## src/rtl/ram_access_ctrl_if.sv

```systemverilog
// Request/response and RAM-side signal bundle for ram_access_ctrl.
// The slave modport is the controller. The master modport is the CPU
// execute stage together with the data RAM that the controller drives.
interface ram_access_ctrl_if #(
    parameter int ADDRESS_WIDTH = 8,
    parameter int DATA_WIDTH    = 8
);
    // request side
    logic                     req;
    logic                     req_we;
    logic                     req_bit;
    logic                     req_ind;
    logic                     req_ri;
    logic [1:0]               psw_rs;
    logic [ADDRESS_WIDTH-1:0] req_addr;
    logic [DATA_WIDTH-1:0]    req_wdata;
    logic                     req_wbit;

    // response side
    logic                     ready;
    logic                     done;
    logic                     err;
    logic [DATA_WIDTH-1:0]    rdata;
    logic                     rbit;

    // RAM side
    logic [ADDRESS_WIDTH-1:0] ram_addr;
    logic                     ram_rd;
    logic                     ram_wr;
    logic [DATA_WIDTH-1:0]    ram_wdata;
    logic                     ram_wbit;
    logic                     ram_is_bit;
    logic                     ram_ind;
    logic [DATA_WIDTH-1:0]    ram_rdata;
    logic                     ram_rbit;

    modport master (
        output req, req_we, req_bit, req_ind, req_ri, psw_rs,
               req_addr, req_wdata, req_wbit,
        input  ready, done, err, rdata, rbit,
        input  ram_addr, ram_rd, ram_wr, ram_wdata, ram_wbit, ram_is_bit, ram_ind,
        output ram_rdata, ram_rbit
    );

    modport slave (
        input  req, req_we, req_bit, req_ind, req_ri, psw_rs,
               req_addr, req_wdata, req_wbit,
        output ready, done, err, rdata, rbit,
        output ram_addr, ram_rd, ram_wr, ram_wdata, ram_wbit, ram_is_bit, ram_ind,
        input  ram_rdata, ram_rbit
    );
endinterface

```

## src/rtl/ram_access_ctrl.sv

```systemverilog
// Sequencer between the CPU execute stage and the 256-byte internal data RAM.
// Handles one byte or bit access at a time, direct or register-indirect via
// R0/R1 of the selected bank. Indirection is resolved here by reading Ri
// first, so the RAM's own indirect flag is never used.
module ram_access_ctrl #(
    parameter int ADDRESS_WIDTH = 8,
    parameter int DATA_WIDTH    = 8
) (
    input  logic             clock,
    input  logic             reset,
    ram_access_ctrl_if.slave bus
);

    typedef enum logic [2:0] {
        S_IDLE,
        S_PTR_RD,
        S_PTR_WAIT,
        S_ACC,
        S_ACC_WAIT,
        S_DONE,
        S_ERR
    } state_t;

    state_t state;
    state_t state_next;

    // latched request
    logic                     lat_we;
    logic                     lat_bit;
    logic                     lat_ind;
    logic                     lat_ri;
    logic [1:0]               lat_rs;
    logic [ADDRESS_WIDTH-1:0] lat_addr;
    logic [DATA_WIDTH-1:0]    lat_wdata;
    logic                     lat_wbit;

    // pointer fetched from Ri
    logic [ADDRESS_WIDTH-1:0] ptr;
    logic [ADDRESS_WIDTH-1:0] ptr_next;

    // registered outputs and their next values
    logic                     ready_q,  ready_n;
    logic                     done_q,   done_n;
    logic                     err_q,    err_n;
    logic [DATA_WIDTH-1:0]    rdata_q;
    logic                     rbit_q;
    logic [ADDRESS_WIDTH-1:0] addr_q,   addr_n;
    logic                     rd_q,     rd_n;
    logic                     wr_q,     wr_n;
    logic [DATA_WIDTH-1:0]    wdata_q,  wdata_n;
    logic                     wbit_q,   wbit_n;
    logic                     is_bit_q, is_bit_n;

    // effective request fields: live bus in IDLE, latched copy afterwards
    logic                     eff_we;
    logic                     eff_bit;
    logic                     eff_ind;
    logic                     eff_ri;
    logic [1:0]               eff_rs;
    logic [ADDRESS_WIDTH-1:0] eff_addr;
    logic [DATA_WIDTH-1:0]    eff_wdata;
    logic                     eff_wbit;

    logic accept;

    assign accept = (state == S_IDLE) && bus.req;

    // RAM strobes are registered, so the outputs for the next state are
    // decoded from state_next; in IDLE the latched copies are not loaded yet,
    // which is why the live request fields are selected there.
    always_comb begin
        if (state == S_IDLE) begin
            eff_we    = bus.req_we;
            eff_bit   = bus.req_bit;
            eff_ind   = bus.req_ind;
            eff_ri    = bus.req_ri;
            eff_rs    = bus.psw_rs;
            eff_addr  = bus.req_addr;
            eff_wdata = bus.req_wdata;
            eff_wbit  = bus.req_wbit;
        end else begin
            eff_we    = lat_we;
            eff_bit   = lat_bit;
            eff_ind   = lat_ind;
            eff_ri    = lat_ri;
            eff_rs    = lat_rs;
            eff_addr  = lat_addr;
            eff_wdata = lat_wdata;
            eff_wbit  = lat_wbit;
        end
    end

    // Pointer takes the Ri byte returned by the RAM during PTR_WAIT
    always_comb begin
        ptr_next = ptr;
        if (state == S_PTR_WAIT) begin
            ptr_next = ADDRESS_WIDTH'(bus.ram_rdata);
        end
    end

    // Next-state selection and next-cycle output decode
    always_comb begin
        state_next = state;
        addr_n     = '0;
        rd_n       = 1'b0;
        wr_n       = 1'b0;
        wdata_n    = '0;
        wbit_n     = 1'b0;
        is_bit_n   = 1'b0;
        done_n     = 1'b0;
        err_n      = 1'b0;
        ready_n    = 1'b0;

        unique case (state)
            S_IDLE: begin
                if (bus.req) begin
                    if (bus.req_bit && bus.req_ind) begin
                        state_next = S_ERR;
                    end else if (bus.req_ind) begin
                        state_next = S_PTR_RD;
                    end else begin
                        state_next = S_ACC;
                    end
                end
            end
            S_PTR_RD:   state_next = S_PTR_WAIT;
            S_PTR_WAIT: state_next = S_ACC;
            S_ACC:      state_next = lat_we ? S_DONE : S_ACC_WAIT;
            S_ACC_WAIT: state_next = S_DONE;
            S_DONE:     state_next = S_IDLE;
            S_ERR:      state_next = S_IDLE;
            default:    state_next = S_IDLE;
        endcase

        unique case (state_next)
            S_IDLE: ready_n = 1'b1;
            S_PTR_RD: begin
                addr_n = ADDRESS_WIDTH'({eff_rs, 2'b00, eff_ri});
                rd_n   = 1'b1;
            end
            S_ACC: begin
                addr_n   = eff_ind ? ptr_next : eff_addr;
                is_bit_n = eff_bit;
                if (eff_we) begin
                    wr_n    = 1'b1;
                    wdata_n = eff_wdata;
                    wbit_n  = eff_wbit;
                end else begin
                    rd_n = 1'b1;
                end
            end
            S_DONE:  done_n = 1'b1;
            S_ERR:   err_n  = 1'b1;
            default: ;
        endcase
    end

    // State register
    always_ff @(posedge clock or negedge reset) begin
        if (!reset) begin
            state <= S_IDLE;
        end else begin
            state <= state_next;
        end
    end

    // Capture the request on acceptance; later states use only these copies
    always_ff @(posedge clock or negedge reset) begin
        if (!reset) begin
            lat_we    <= 1'b0;
            lat_bit   <= 1'b0;
            lat_ind   <= 1'b0;
            lat_ri    <= 1'b0;
            lat_rs    <= '0;
            lat_addr  <= '0;
            lat_wdata <= '0;
            lat_wbit  <= 1'b0;
        end else if (accept) begin
            lat_we    <= bus.req_we;
            lat_bit   <= bus.req_bit;
            lat_ind   <= bus.req_ind;
            lat_ri    <= bus.req_ri;
            lat_rs    <= bus.psw_rs;
            lat_addr  <= bus.req_addr;
            lat_wdata <= bus.req_wdata;
            lat_wbit  <= bus.req_wbit;
        end
    end

    // Pointer register
    always_ff @(posedge clock or negedge reset) begin
        if (!reset) begin
            ptr <= '0;
        end else begin
            ptr <= ptr_next;
        end
    end

    // Read result capture; held until the next read of the same kind
    always_ff @(posedge clock or negedge reset) begin
        if (!reset) begin
            rdata_q <= '0;
            rbit_q  <= 1'b0;
        end else if (state == S_ACC_WAIT) begin
            if (lat_bit) begin
                rbit_q <= bus.ram_rbit;
            end else begin
                rdata_q <= bus.ram_rdata;
            end
        end
    end

    // Registered handshake and RAM outputs; reset drops the strobes at once
    always_ff @(posedge clock or negedge reset) begin
        if (!reset) begin
            ready_q  <= 1'b1;
            done_q   <= 1'b0;
            err_q    <= 1'b0;
            addr_q   <= '0;
            rd_q     <= 1'b0;
            wr_q     <= 1'b0;
            wdata_q  <= '0;
            wbit_q   <= 1'b0;
            is_bit_q <= 1'b0;
        end else begin
            ready_q  <= ready_n;
            done_q   <= done_n;
            err_q    <= err_n;
            addr_q   <= addr_n;
            rd_q     <= rd_n;
            wr_q     <= wr_n;
            wdata_q  <= wdata_n;
            wbit_q   <= wbit_n;
            is_bit_q <= is_bit_n;
        end
    end

    assign bus.ready      = ready_q;
    assign bus.done       = done_q;
    assign bus.err        = err_q;
    assign bus.rdata      = rdata_q;
    assign bus.rbit       = rbit_q;
    assign bus.ram_addr   = addr_q;
    assign bus.ram_rd     = rd_q;
    assign bus.ram_wr     = wr_q;
    assign bus.ram_wdata  = wdata_q;
    assign bus.ram_wbit   = wbit_q;
    assign bus.ram_is_bit = is_bit_q;
    assign bus.ram_ind    = 1'b0;

endmodule

```

## src/flat_wrapper.sv

```systemverilog
// flat-port wrapper written by rule: the top's interface ports become plain ports
module ram_access_ctrl_flat 
#(
    parameter int ADDRESS_WIDTH = 8,
    parameter int DATA_WIDTH    = 8
)
  (clock, reset, bus_req, bus_req_we, bus_req_bit, bus_req_ind, bus_req_ri, bus_psw_rs, bus_req_addr, bus_req_wdata, bus_req_wbit, bus_ready, bus_done, bus_err, bus_rdata, bus_rbit, bus_ram_addr, bus_ram_rd, bus_ram_wr, bus_ram_wdata, bus_ram_wbit, bus_ram_is_bit, bus_ram_ind, bus_ram_rdata, bus_ram_rbit);
  ram_access_ctrl_if #(.ADDRESS_WIDTH(ADDRESS_WIDTH), .DATA_WIDTH(DATA_WIDTH)) bus_i ();
  input  logic clock;
  input  logic reset;
  input wire logic [$bits(bus_i.req)-1:0] bus_req;
  input wire logic [$bits(bus_i.req_we)-1:0] bus_req_we;
  input wire logic [$bits(bus_i.req_bit)-1:0] bus_req_bit;
  input wire logic [$bits(bus_i.req_ind)-1:0] bus_req_ind;
  input wire logic [$bits(bus_i.req_ri)-1:0] bus_req_ri;
  input wire logic [$bits(bus_i.psw_rs)-1:0] bus_psw_rs;
  input wire logic [$bits(bus_i.req_addr)-1:0] bus_req_addr;
  input wire logic [$bits(bus_i.req_wdata)-1:0] bus_req_wdata;
  input wire logic [$bits(bus_i.req_wbit)-1:0] bus_req_wbit;
  output wire logic [$bits(bus_i.ready)-1:0] bus_ready;
  output wire logic [$bits(bus_i.done)-1:0] bus_done;
  output wire logic [$bits(bus_i.err)-1:0] bus_err;
  output wire logic [$bits(bus_i.rdata)-1:0] bus_rdata;
  output wire logic [$bits(bus_i.rbit)-1:0] bus_rbit;
  output wire logic [$bits(bus_i.ram_addr)-1:0] bus_ram_addr;
  output wire logic [$bits(bus_i.ram_rd)-1:0] bus_ram_rd;
  output wire logic [$bits(bus_i.ram_wr)-1:0] bus_ram_wr;
  output wire logic [$bits(bus_i.ram_wdata)-1:0] bus_ram_wdata;
  output wire logic [$bits(bus_i.ram_wbit)-1:0] bus_ram_wbit;
  output wire logic [$bits(bus_i.ram_is_bit)-1:0] bus_ram_is_bit;
  output wire logic [$bits(bus_i.ram_ind)-1:0] bus_ram_ind;
  input wire logic [$bits(bus_i.ram_rdata)-1:0] bus_ram_rdata;
  input wire logic [$bits(bus_i.ram_rbit)-1:0] bus_ram_rbit;
  assign bus_i.req = bus_req;
  assign bus_i.req_we = bus_req_we;
  assign bus_i.req_bit = bus_req_bit;
  assign bus_i.req_ind = bus_req_ind;
  assign bus_i.req_ri = bus_req_ri;
  assign bus_i.psw_rs = bus_psw_rs;
  assign bus_i.req_addr = bus_req_addr;
  assign bus_i.req_wdata = bus_req_wdata;
  assign bus_i.req_wbit = bus_req_wbit;
  assign bus_ready = bus_i.ready;
  assign bus_done = bus_i.done;
  assign bus_err = bus_i.err;
  assign bus_rdata = bus_i.rdata;
  assign bus_rbit = bus_i.rbit;
  assign bus_ram_addr = bus_i.ram_addr;
  assign bus_ram_rd = bus_i.ram_rd;
  assign bus_ram_wr = bus_i.ram_wr;
  assign bus_ram_wdata = bus_i.ram_wdata;
  assign bus_ram_wbit = bus_i.ram_wbit;
  assign bus_ram_is_bit = bus_i.ram_is_bit;
  assign bus_ram_ind = bus_i.ram_ind;
  assign bus_i.ram_rdata = bus_ram_rdata;
  assign bus_i.ram_rbit = bus_ram_rbit;
  ram_access_ctrl #(.ADDRESS_WIDTH(ADDRESS_WIDTH), .DATA_WIDTH(DATA_WIDTH)) u_core (.clock(clock), .reset(reset), .bus(bus_i));
endmodule
```

## config.mk

```make
export PLATFORM = asap7
export DESIGN_NAME = ram_access_ctrl_flat
export DESIGN_NICKNAME = d
export VERILOG_FILES = /design/src/rtl/ram_access_ctrl_if.sv /design/src/rtl/ram_access_ctrl.sv /design/src/flat_wrapper.sv
export SDC_FILE = /design/constraint.sdc
export NUM_CORES = 1
export LEC_CHECK = 0
export BUFFER_PORTS_ARGS = -buffer_cell BUFx2_ASAP7_75t_R
export CAP_MARGIN = 20
export CORE_AREA = 1.5 1.5 11.7 11.9
export CORNER = BC
export CTS_BUF_LIST = BUFx8_ASAP7_75t_R
export CTS_CLUSTER_SIZE = 16
export DETAILED_ROUTE_END_ITERATION = 8
export DIE_AREA = 0 0 13.2 13.4
export PLACE_DENSITY = 0.67
export SLEW_MARGIN = 20
export SYNTH_ARGS = -nofsm -noshare
export SYNTH_HDL_FRONTEND = slang
export SYNTH_SLANG_ARGS = --single-unit
export TNS_END_PERCENT = 30
```

## constraint.sdc

```tcl
# times in ps, capacitances in fF
create_clock -name clock -period 214 [get_ports clock]
set_input_delay 21.4 -clock clock [delete_from_list [all_inputs] [get_ports clock]]
set_output_delay 21.4 -clock clock [all_outputs]
set_load 1 [all_outputs]
```

==> results.sh, run 1 <==
export IMPL_yosysTopAreaCellShare_pct=54.9
export IMPL_synth_flop_cell="DFFASRHQNx1"
export IMPL_syn_area_um2=45.6
export IMPL_wl_per_cell_um=1.57
export IMPL_yosysWarnings=1
export IMPL_fmax_ghz=4.90
export IMPL_maxCapViolations=0
export IMPL_num_rows=38
export IMPL_h_tree_depth=3
export IMPL_slew_limit_headroom_pct=66.5
export IMPL_root_buffer="BUFx8"
export IMPL_clock_sinks=66
export IMPL_crit_path_end_kind="flop"
export IMPL_hold_ws_ps=4.74
export IMPL_num_fill_cells=574
export IMPL_synth_commonest_cells="66 x DFFASRHQNx1, 45 x INVx1, 38 x AO21x1, 31 x NAND2x1, 26 x OA21x2"
export IMPL_finalSetupTns_ps=0
export IMPL_period_minus_slack_ps=204
export IMPL_async_flop_share_pct=100
export IMPL_dp_hpwl_um=649
export IMPL_min_path_type="in -> reg"
export IMPL_yosysSeqAreaShare_pct=54.9
export IMPL_synth_area_leader_cell="DFFASRHQNx1"
export IMPL_cp_required_ps=240
export IMPL_grtUsageTotal_pct=6.21
export IMPL_first_pass_iters=3
export IMPL_worst_path_max_fanout=10
export IMPL_p_leak_nw=28.0
export IMPL_drtAntennaViolNets=0
export IMPL_synth_area_per_cell_um2=0.149
export IMPL_core_area_um2=104
export IMPL_finClkSkew_ps=2.46
export IMPL_worstSetupPathType="reg -> reg"
export IMPL_ys_ff_latch=66
export IMPL_cts_buffers=9
export IMPL_globalplace_congestion=0.523
export IMPL_drt_total_wl_um=867
export IMPL_port_buffers=66
export IMPL_slew_viol_final=0
export IMPL_path_clk_slew_ps=12
export IMPL_syn_to_final_growth_pct=30.9
export IMPL_outcome="finished, final reports clean"
export IMPL_die_area_um2=177
export IMPL_antennaDiodeCount=0
export IMPL_p_per_area_mw_per_mm2=41400
export IMPL_grt_remaining_overflow=0
export IMPL_drt_iter0_drc=120
export IMPL_hold_viol=0
export IMPL_num_io_pins=68
export IMPL_fin_util_pct=57.3
export IMPL_vias=3217
export IMPL_grt_pass1_wl_um=1450
export IMPL_ir_drop_v=0.0122
export IMPL_grt_pass1_vias=3131
export IMPL_rsz0062_at_grt="false"
export IMPL_dpl_worst_slack_ps=1.33
export IMPL_drive_gt1_share_pct=38.4
export IMPL_clkLatencyLatePin_ps=40
export IMPL_worst_pin_slew_ps=107
export IMPL_grt_max_degree=31
export IMPL_die_w_um=13.2
export IMPL_die_h_um=13.4
export IMPL_clock_path_buffers=2
export IMPL_setup_ws_ps=10.0
export IMPL_yosysMostFrequentCell="DFFASRHQNx1"
export IMPL_yosys_cell_types_count=27
export IMPL_cp_arrival_ps=230
export IMPL_fin_nets=506
export IMPL_cts_tree="done"
export IMPL_vias_per_cell=5.83
export IMPL_fin_crit_sh_pct=95.3
export IMPL_synth_cells=305
export IMPL_drc_errors=0
export IMPL_start_util_pct=43.7
export IMPL_synth_area_top_cells="DFFASRHQNx1 55%, AO21x1 7.3%, NAND2x1 6.0%"
export IMPL_start_kind="flop"
export IMPL_setup_viol=0
[state kept, by name, indices dropped and copies added, names as in the netlist, 2 cells and up]
name	count
u_core.bus.ram_addr	8
u_core.bus.ram_wdata	8
u_core.bus.rdata	8
u_core.lat_addr	8
u_core.lat_wdata	8
u_core.ptr	8
u_core.state	3
u_core.lat_rs	2
[worst paths after layout]
path                                  from                       to  slack, ps  cells past startpoint
max in group asynchronous            reset   u_core.bus.ram_addr[5]        139                      3
max                        u_core.state[1]  u_core.bus.ram_wdata[0]         10                      5
max reg2reg                u_core.state[1]  u_core.bus.ram_wdata[0]         10                      5
min in group asynchronous            reset          u_core.bus.done          7                      2
min                        bus_req_addr[3]       u_core.lat_addr[3]          5                      3
min reg2reg                  u_core.ptr[1]            u_core.ptr[1]         46                      2
[routing by layer]
metal  routed length (µm)  up-vias  global-route usage (%)
M7                      0        -                       0
M6                      0        0                       0
M5                     39        0                    2.28
M4                     85       36                    3.02
M3                    397      185                    11.6
M2                    345     1744                    13.7
M1                      -     1252                       -
[cells by family (layout without fill, tap and decap cells)]
logic type | count (synthesis) | in the layout | synth area share (%)
AOI/OAI and AO/OA | 90 | 90 | 20.0
buffers and inverters | 64 | 170 | 7.90
DFF | 66 | 66 | 54.9
other | 2 | 67 | 0.192
and+or+nand+nor | 83 | 83 | 17.0
[placed cells by master (no fill, tap or decap), types with 3 or more instances in the layout]
cell,synthesis,routed
BUFx8,0,11
AO32x1,6,6
OA21x2,26,26
INVx1,45,46
NOR2x1,23,23
BUFx6f,3,4
TIEHIx1,1,66
BUFx2,12,94
DFFASRHQNx1,66,66
NAND2x1,31,31
BUFx3,3,10
AND3x1,5,5
OAI21x1,3,3
AND2x2,5,5
OR3x1,6,6
AO21x1,38,38
OR2x2,5,5
OA211x2,15,15
[cell type report]
class                      instances  area (µm²)  area share [%]
clock inverter                     5       0.350           0.587
timing repair buffer             108        8.31            13.9
clock buffer                      11        1.92            3.23
tap                               76        2.22            3.72
sequential                        66        25.0            41.9
tie                               67        2.93            4.91
inverter                          46        2.03            3.40
multi-input combinational        173        16.9            28.3
[through the flow]
| stage | area (µm²) | instances | power, W |
|---|---|---|---|
| floorplan | 48.4 | 370 | 0.00184 |
| global placement | 55.2 | 507 | 0.00203 |
| detailed placement | 55.2 | 507 | 0.00204 |
| CTS | 59.6 | 552 | 0.00248 |
| global route | 59.6 | 552 | 0.00257 |
| finish | 59.6 | 552 | 0.00247 |
[critical path, stage by stage (launching register included)]
cell         delay (ps)
DFFASRHQNx1          55
BUFx3                23
AND3x1               22
AO211x2              25
AND4x2               37
OA211x2              23
[repair_timing]
item                                    4_1_cts  5_1_grt
setup buffers                                 1        0
endpoints found under the setup margin        4        9
hold buffers                                 28        0
resized for setup                             0        1
endpoints found under the hold margin        41        0
[power by group]
group / total, W / internal, W / switching (W)
combinational: 0.00119 / 0.000620 / 0.000567
sequential: 0.000862 / 0.000740 / 0.000122
clock: 0.000422 / 0.000242 / 0.000180
No activity file was read; power rests on OpenSTA's default activity.
==> run 2: changes to the inputs <==
--- a/config.mk
+++ b/config.mk
@@ -7,13 +7,15 @@
 export LEC_CHECK = 0
 export BUFFER_PORTS_ARGS = -buffer_cell BUFx2_ASAP7_75t_R
 export CAP_MARGIN = 20
-export CORE_AREA = 1.5 1.5 11.7 11.9
+export CELL_PAD_IN_SITES_DETAIL_PLACEMENT = 0
+export CELL_PAD_IN_SITES_GLOBAL_PLACEMENT = 1
+export CORE_AREA = 1 1 11.2 11.4
 export CORNER = BC
 export CTS_BUF_LIST = BUFx8_ASAP7_75t_R
 export CTS_CLUSTER_SIZE = 16
 export DETAILED_ROUTE_END_ITERATION = 8
-export DIE_AREA = 0 0 13.2 13.4
-export PLACE_DENSITY = 0.67
+export DIE_AREA = 0 0 12.2 12.4
+export PLACE_DENSITY_LB_ADDON = 0.1
 export SLEW_MARGIN = 20
 export SYNTH_ARGS = -nofsm -noshare
 export SYNTH_HDL_FRONTEND = slang
==> run 2 against run 1 <==
  * Wire length grew 0.35%
  * Global-route usage up 1.2 points
  * Sequential cell count stayed put
  * Die area decreased by 14%
  * Setup slack worse by 2.8 ps
  * Critical path depth rose by 1
  * Register-to-register slack worse by 3 ps
  * Utilization barely moved
  * Non-clock buffer count rose by 1
  * First-iteration DRC count is 17% lower
  * Combinational power hardly changed
  * Largest power group unchanged
  * Critical endpoint is now u_core.bus.ram_wbit
  * Clock skew barely moved
==> results.sh, run 2 (same netlist as run 1, synthesis figures left out) <==
export IMPL_outcome="finished, final reports clean"
export IMPL_wl_per_cell_um=1.57
export IMPL_hold_ws_ps=1.05
export IMPL_layout_common_cells="95 x BUFx2, 66 x DFFASRHQNx1, 66 x TIEHIx1"
export IMPL_start_util_pct=43.7
export IMPL_p_leak_nw=27.8
export IMPL_worstSetupStartpoint="u_core.state[0]"
export IMPL_drive_gt1_share_pct=38.6
export IMPL_fmax_ghz=4.84
export IMPL_num_io_pins=68
export IMPL_min_path_type="in -> async"
export IMPL_slew_viol_final=0
export IMPL_fin_crit_sh_pct=96.6
export IMPL_drc_errors=0
export IMPL_grt_pass1_wl_um=1430
export IMPL_finalSetupTns_ps=0
export IMPL_fin_nets=507
export IMPL_reg2reg_slack_ps=7
export IMPL_worstSetupPathType="reg -> reg"
export IMPL_fin_util_pct=57.2
export IMPL_p_per_area_mw_per_mm2=41400
export IMPL_grt_remaining_overflow=0
export IMPL_die_h_um=12.4
export IMPL_core_area_um2=104
export IMPL_cts_tree="done"
export IMPL_drt_total_wl_um=870
export IMPL_multiInputGateArea_um2=16.9
export IMPL_gr_usage_m2_pct=16.4
export IMPL_port_buffers=66
export IMPL_start_kind="flop"
export IMPL_die_w_um=12.2
export IMPL_ir_drop_v=0.0129
export IMPL_dp_hpwl_um=646
export IMPL_cts_resized=0
export IMPL_grt_pass1_vias=3092
export IMPL_grtUsagem4_pct=2.39
export IMPL_post_cts_repair_setup_buffers=0
export IMPL_busiest_layer="M2"
export IMPL_reg2regPathDepth=6
export IMPL_antennaDiodeCount=0
export IMPL_syn_to_final_growth_pct=30.8
export IMPL_worst_path_max_fanout=10
export IMPL_setup_viol=0
export IMPL_first_pass_iters=2
export IMPL_regArea_um2=25.0
export IMPL_clkLatencyLatePin_ps=41
export IMPL_rsz0062_at_grt="false"
export IMPL_root_buffer="BUFx8"
export IMPL_regToRegStartpoint="u_core.state[0]"
export IMPL_vias=3239
export IMPL_path_clk_slew_ps=12
export IMPL_crit_end="u_core.bus.ram_wbit"
export IMPL_r2r_end="u_core.bus.ram_wbit"
export IMPL_clock_path_buffers=2
export IMPL_cp_required_ps=240
export IMPL_maxCapViolations=0
export IMPL_final_common_cell="BUFx2"
export IMPL_vias_per_cell=5.86
export IMPL_gr_usage_m3_pct=14.8
export IMPL_grt_max_degree=28
export IMPL_power_w=0.00246
export IMPL_placed_cells=508
export IMPL_cp_arrival_ps=233
export IMPL_fin_cells=553
export IMPL_drtAntennaViolNets=0
export IMPL_num_rows=38
export IMPL_h_tree_depth=3
export IMPL_drt_iter0_drc=100
export IMPL_slew_limit_headroom_pct=74.8
export IMPL_period_minus_slack_ps=207
export IMPL_worst_pin_slew_ps=80.8
export IMPL_die_area_um2=151
export IMPL_grtUsageTotal_pct=7.44
export IMPL_cts_buffers=9
export IMPL_hold_viol=0
export IMPL_holdBufCountCts=29
export IMPL_globalplace_congestion=0.526
export IMPL_num_fill_cells=570
export IMPL_clock_sinks=66
export IMPL_finClkSkew_ps=2.48
export IMPL_crit_path_end_kind="flop"
[run 2: final cells by class]
class,count,share of cell area (%)
clock buffers,10,2.94
clock inverters,6,0.807
inverters,46,3.40
multi-input cells,173,28.3
flip-flops and latches,66,42.0
well taps,76,3.72
tie cells,67,4.92
repair buffers,109,14.0
[run 2: how the worst min path moves through the flow]
stage	cells past startpoint	slack [ps]	end	start
6_report	3	1	u_core.bus.ready	reset
5_1_grt	2	0.5	u_core.lat_bit	bus_req_bit
4_1_cts	2	0.4	u_core.lat_bit	bus_req_bit
3_5_place_dp	1	27	u_core.lat_addr[4]	reset
3_3_place_gp	1	27	u_core.lat_addr[4]	reset
2_1_floorplan	0	-4	u_core.bus.ready	reset
[run 2: report_power, final]
group | total, W | switching (W) | internal (W) | leakage [nW]
registers | 0.000845 | 0.000105 | 0.000740 | 7.49
clock network | 0.000411 | 0.000186 | 0.000226 | 1.86
logic | 0.00121 | 0.000588 | 0.000621 | 18.4
total | 0.00246 | 0.000879 | 0.00159 | 27.8
[run 2: routing by layer]
layer | up-vias | routed length, µm
M4 | 42 | 78
M1 | 1254 | -
M5 | 0 | 39
M7 | - | 0
M6 | 0 | 0
M3 | 181 | 418
M2 | 1762 | 333
[run 2: critical path, stage by stage, from the launching register on]
cell and delay [ps]:
DFFASRHQNx1 39, BUFx3 24, INVx2 8, AND4x1 26, AO211x2 24, AND4x1 41
OA211x2 27
[run 2: stage by stage]
step / cell area (µm²) / setup slack [ps]
after floorplan: 48.4 / 21.3
after global placement: 55.3 / 15.1
after detailed placement: 55.3 / 12.1
after CTS: 59.6 / 9.35
after global routing: 59.6 / 2.51
final: 59.6 / 7.21
==> run 3: changes to the inputs <==
--- a/config.mk
+++ b/config.mk
@@ -9,13 +9,13 @@
 export CAP_MARGIN = 20
 export CELL_PAD_IN_SITES_DETAIL_PLACEMENT = 0
 export CELL_PAD_IN_SITES_GLOBAL_PLACEMENT = 1
-export CORE_AREA = 1 1 11.2 11.4
+export CORE_AREA = 1 1 11.1 11.3
 export CORNER = BC
 export CTS_BUF_LIST = BUFx8_ASAP7_75t_R
 export CTS_CLUSTER_SIZE = 16
 export DETAILED_ROUTE_END_ITERATION = 8
-export DIE_AREA = 0 0 12.2 12.4
-export PLACE_DENSITY_LB_ADDON = 0.1
+export DIE_AREA = 0 0 12.1 12.3
+export PLACE_DENSITY_LB_ADDON = 0.12
 export SLEW_MARGIN = 20
 export SYNTH_ARGS = -nofsm -noshare
 export SYNTH_HDL_FRONTEND = slang
==> run 3 against run 2 <==
  * Sequential share of layout area down 0.28 points
  * Setup slack better by 4.2 ps
  * Final area up 0.66%
  * Global-route usage about the same
  * Largest power group unchanged
  * Wire length down 4.0%
==> results.sh, run 3 (same netlist as run 1, synthesis figures left out) <==
export IMPL_worst_path_max_fanout=10
export IMPL_drive_gt1_share_pct=38.6
export IMPL_rsz0062_at_grt="false"
export IMPL_fin_area_um2=60.0
export IMPL_grtUsageTotal_pct=7.45
export IMPL_slew_limit_headroom_pct=65.8
export IMPL_cp_num_cells=6
export IMPL_p_switching_w=0.000852
export IMPL_finClkSkew_ps=2.07
export IMPL_cpMaxStageDelayCell="AND4x1"
export IMPL_cts_tree="done"
export IMPL_first_pass_iters=3
export IMPL_grt_remaining_overflow=0
export IMPL_seqPwrFrac_pct=34.3
export IMPL_period_minus_slack_ps=203
export IMPL_die_w_um=12.1
export IMPL_cts_resized=0
export IMPL_fmax_ghz=4.94
export IMPL_switching_share_pct=33.9
export IMPL_drc_errors=0
export IMPL_setup_viol=0
export IMPL_globalplace_congestion=0.514
export IMPL_cp_required_ps=240
export IMPL_clock_sinks=66
export IMPL_hold_viol=0
export IMPL_cpPeakStageDelay_ps=40
export IMPL_die_h_um=12.3
export IMPL_cp_arrival_ps=229
export IMPL_outcome="finished, final reports clean"
export IMPL_p_leak_nw=28.3
export IMPL_p_per_area_mw_per_mm2=41900
export IMPL_slew_viol_final=0
export IMPL_crit_end="u_core.bus.ram_wdata[4]"
export IMPL_vias=3137
export IMPL_crit_chain="BUFx3, INVx1, AND3x1, AO211x2, AND4x1, OA211x2"
export IMPL_path_clk_slew_ps=11
export IMPL_fin_crit_sh_pct=94.7
export IMPL_ir_drop_v=0.0121
export IMPL_clkLatencyLatePin_ps=40
export IMPL_fin_nets=509
export IMPL_die_area_um2=149
export IMPL_maxCapViolations=0
export IMPL_start_util_pct=45.4
export IMPL_crit_buf_inv=2
export IMPL_cts_buffers=9
export IMPL_worstSetupStartpoint="u_core.state[2]"
export IMPL_grt_pass1_wl_um=1420
export IMPL_dr_wl_m3_um=405
export IMPL_syn_to_final_growth_pct=31.7
export IMPL_placed_area_um2=55.4
export IMPL_wl_m4_um=71
export IMPL_finalSetupTns_ps=0
export IMPL_vias_per_cell=5.67
export IMPL_reg2regPathDepth=6
export IMPL_internal_power_w=0.00166
export IMPL_worst_pin_slew_ps=110
export IMPL_layout_common_cells="94 x BUFx2, 66 x DFFASRHQNx1, 66 x TIEHIx1"
export IMPL_reg2reg_slack_ps=11
export IMPL_grt_max_degree=32
export IMPL_worstSetupPathType="reg -> reg"
export IMPL_start_kind="flop"
export IMPL_port_buffers=66
export IMPL_wl_per_cell_um=1.51
export IMPL_grt_pass1_vias=3144
export IMPL_p_clk_share_pct=18.4
export IMPL_drt_m2_wl_um=327
export IMPL_h_tree_depth=3
export IMPL_drtAntennaViolNets=0
export IMPL_core_area_um2=100
export IMPL_root_buffer="BUFx8"
export IMPL_min_path_type="in -> async"
export IMPL_p_comb_share_pct=47.4
export IMPL_top_layer="M5"
export IMPL_hold_ws_ps=4.67
export IMPL_r2r_end="u_core.bus.ram_wdata[4]"
export IMPL_num_io_pins=68
export IMPL_dp_hpwl_um=624
export IMPL_drt_total_wl_um=835
export IMPL_crit_family="simple AND/OR/NAND/NOR gates"
export IMPL_final_common_cell="BUFx2"
export IMPL_crit_path_end_kind="flop"
export IMPL_clock_path_buffers=2
export IMPL_regToRegStartpoint="u_core.state[2]"
export IMPL_drt_iter0_drc=62
export IMPL_antennaDiodeCount=0
export IMPL_num_rows=37
## run 3: power by group through the flow
| stage | Combinational [W] | Sequential (W) | Clock [W] |
|---|---|---|---|
| floorplan | 0.000987 | 0.000854 | 0 |
| global placement | 0.00118 | 0.000869 | 0 |
| detailed placement | 0.00118 | 0.000871 | 0 |
| CTS | 0.00120 | 0.000862 | 0.000466 |
| global route | 0.00125 | 0.000873 | 0.000484 |
| finish | 0.00119 | 0.000860 | 0.000462 |
## run 3: routing by layer
layer	vias to the layer above	global-route usage, %
M5	0	2.82
M2	1677	15.8
M3	164	14.6
M6	0	0
M4	38	3.56
M7	-	0
M1	1258	-
## run 3: cell type report
cell class                      instances  area, µm²
Fill cell                             544       40.3
Sequential cell                        66       25.0
Multi-Input combinational cell        173       16.9
Timing Repair Buffer                  111       8.46
Tie cell                               67       2.93
Clock buffer                           14       2.45
Tap cell                               74       2.16
Inverter                               46       2.03
Clock inverter                          2      0.102
## run 3: stage by stage
step                setup WS [ps]  util [%]  cells  power (W)
detailed placement           14.5      55.2    509    0.00205
CTS                          12.8      59.8    553    0.00253
global placement             17.2      55.2    509    0.00204
global route                 6.14      59.8    553    0.00261
floorplan                    21.3         -    370    0.00184
finish                       11.4      59.8    553    0.00251
## run 3: what timing repair did
| item | 4_1_cts | 5_1_grt |
|---|---|---|
| setup buffers | 0 | 0 |
| endpoints found under the hold margin | 33 | 0 |
| hold buffers | 28 | 0 |
## run 3: worst min-delay path by stage
stage                           startpoint                   to  slack [ps]
after floorplan                      reset     u_core.bus.ready          -4
after global placement          bus_req_ri        u_core.lat_ri          37
after detailed placement  bus_req_wdata[2]  u_core.lat_wdata[2]          38
after CTS                  bus_req_addr[3]   u_core.lat_addr[3]           5
after global routing       bus_req_addr[3]   u_core.lat_addr[3]           3
final                                reset  u_core.lat_wdata[7]           5
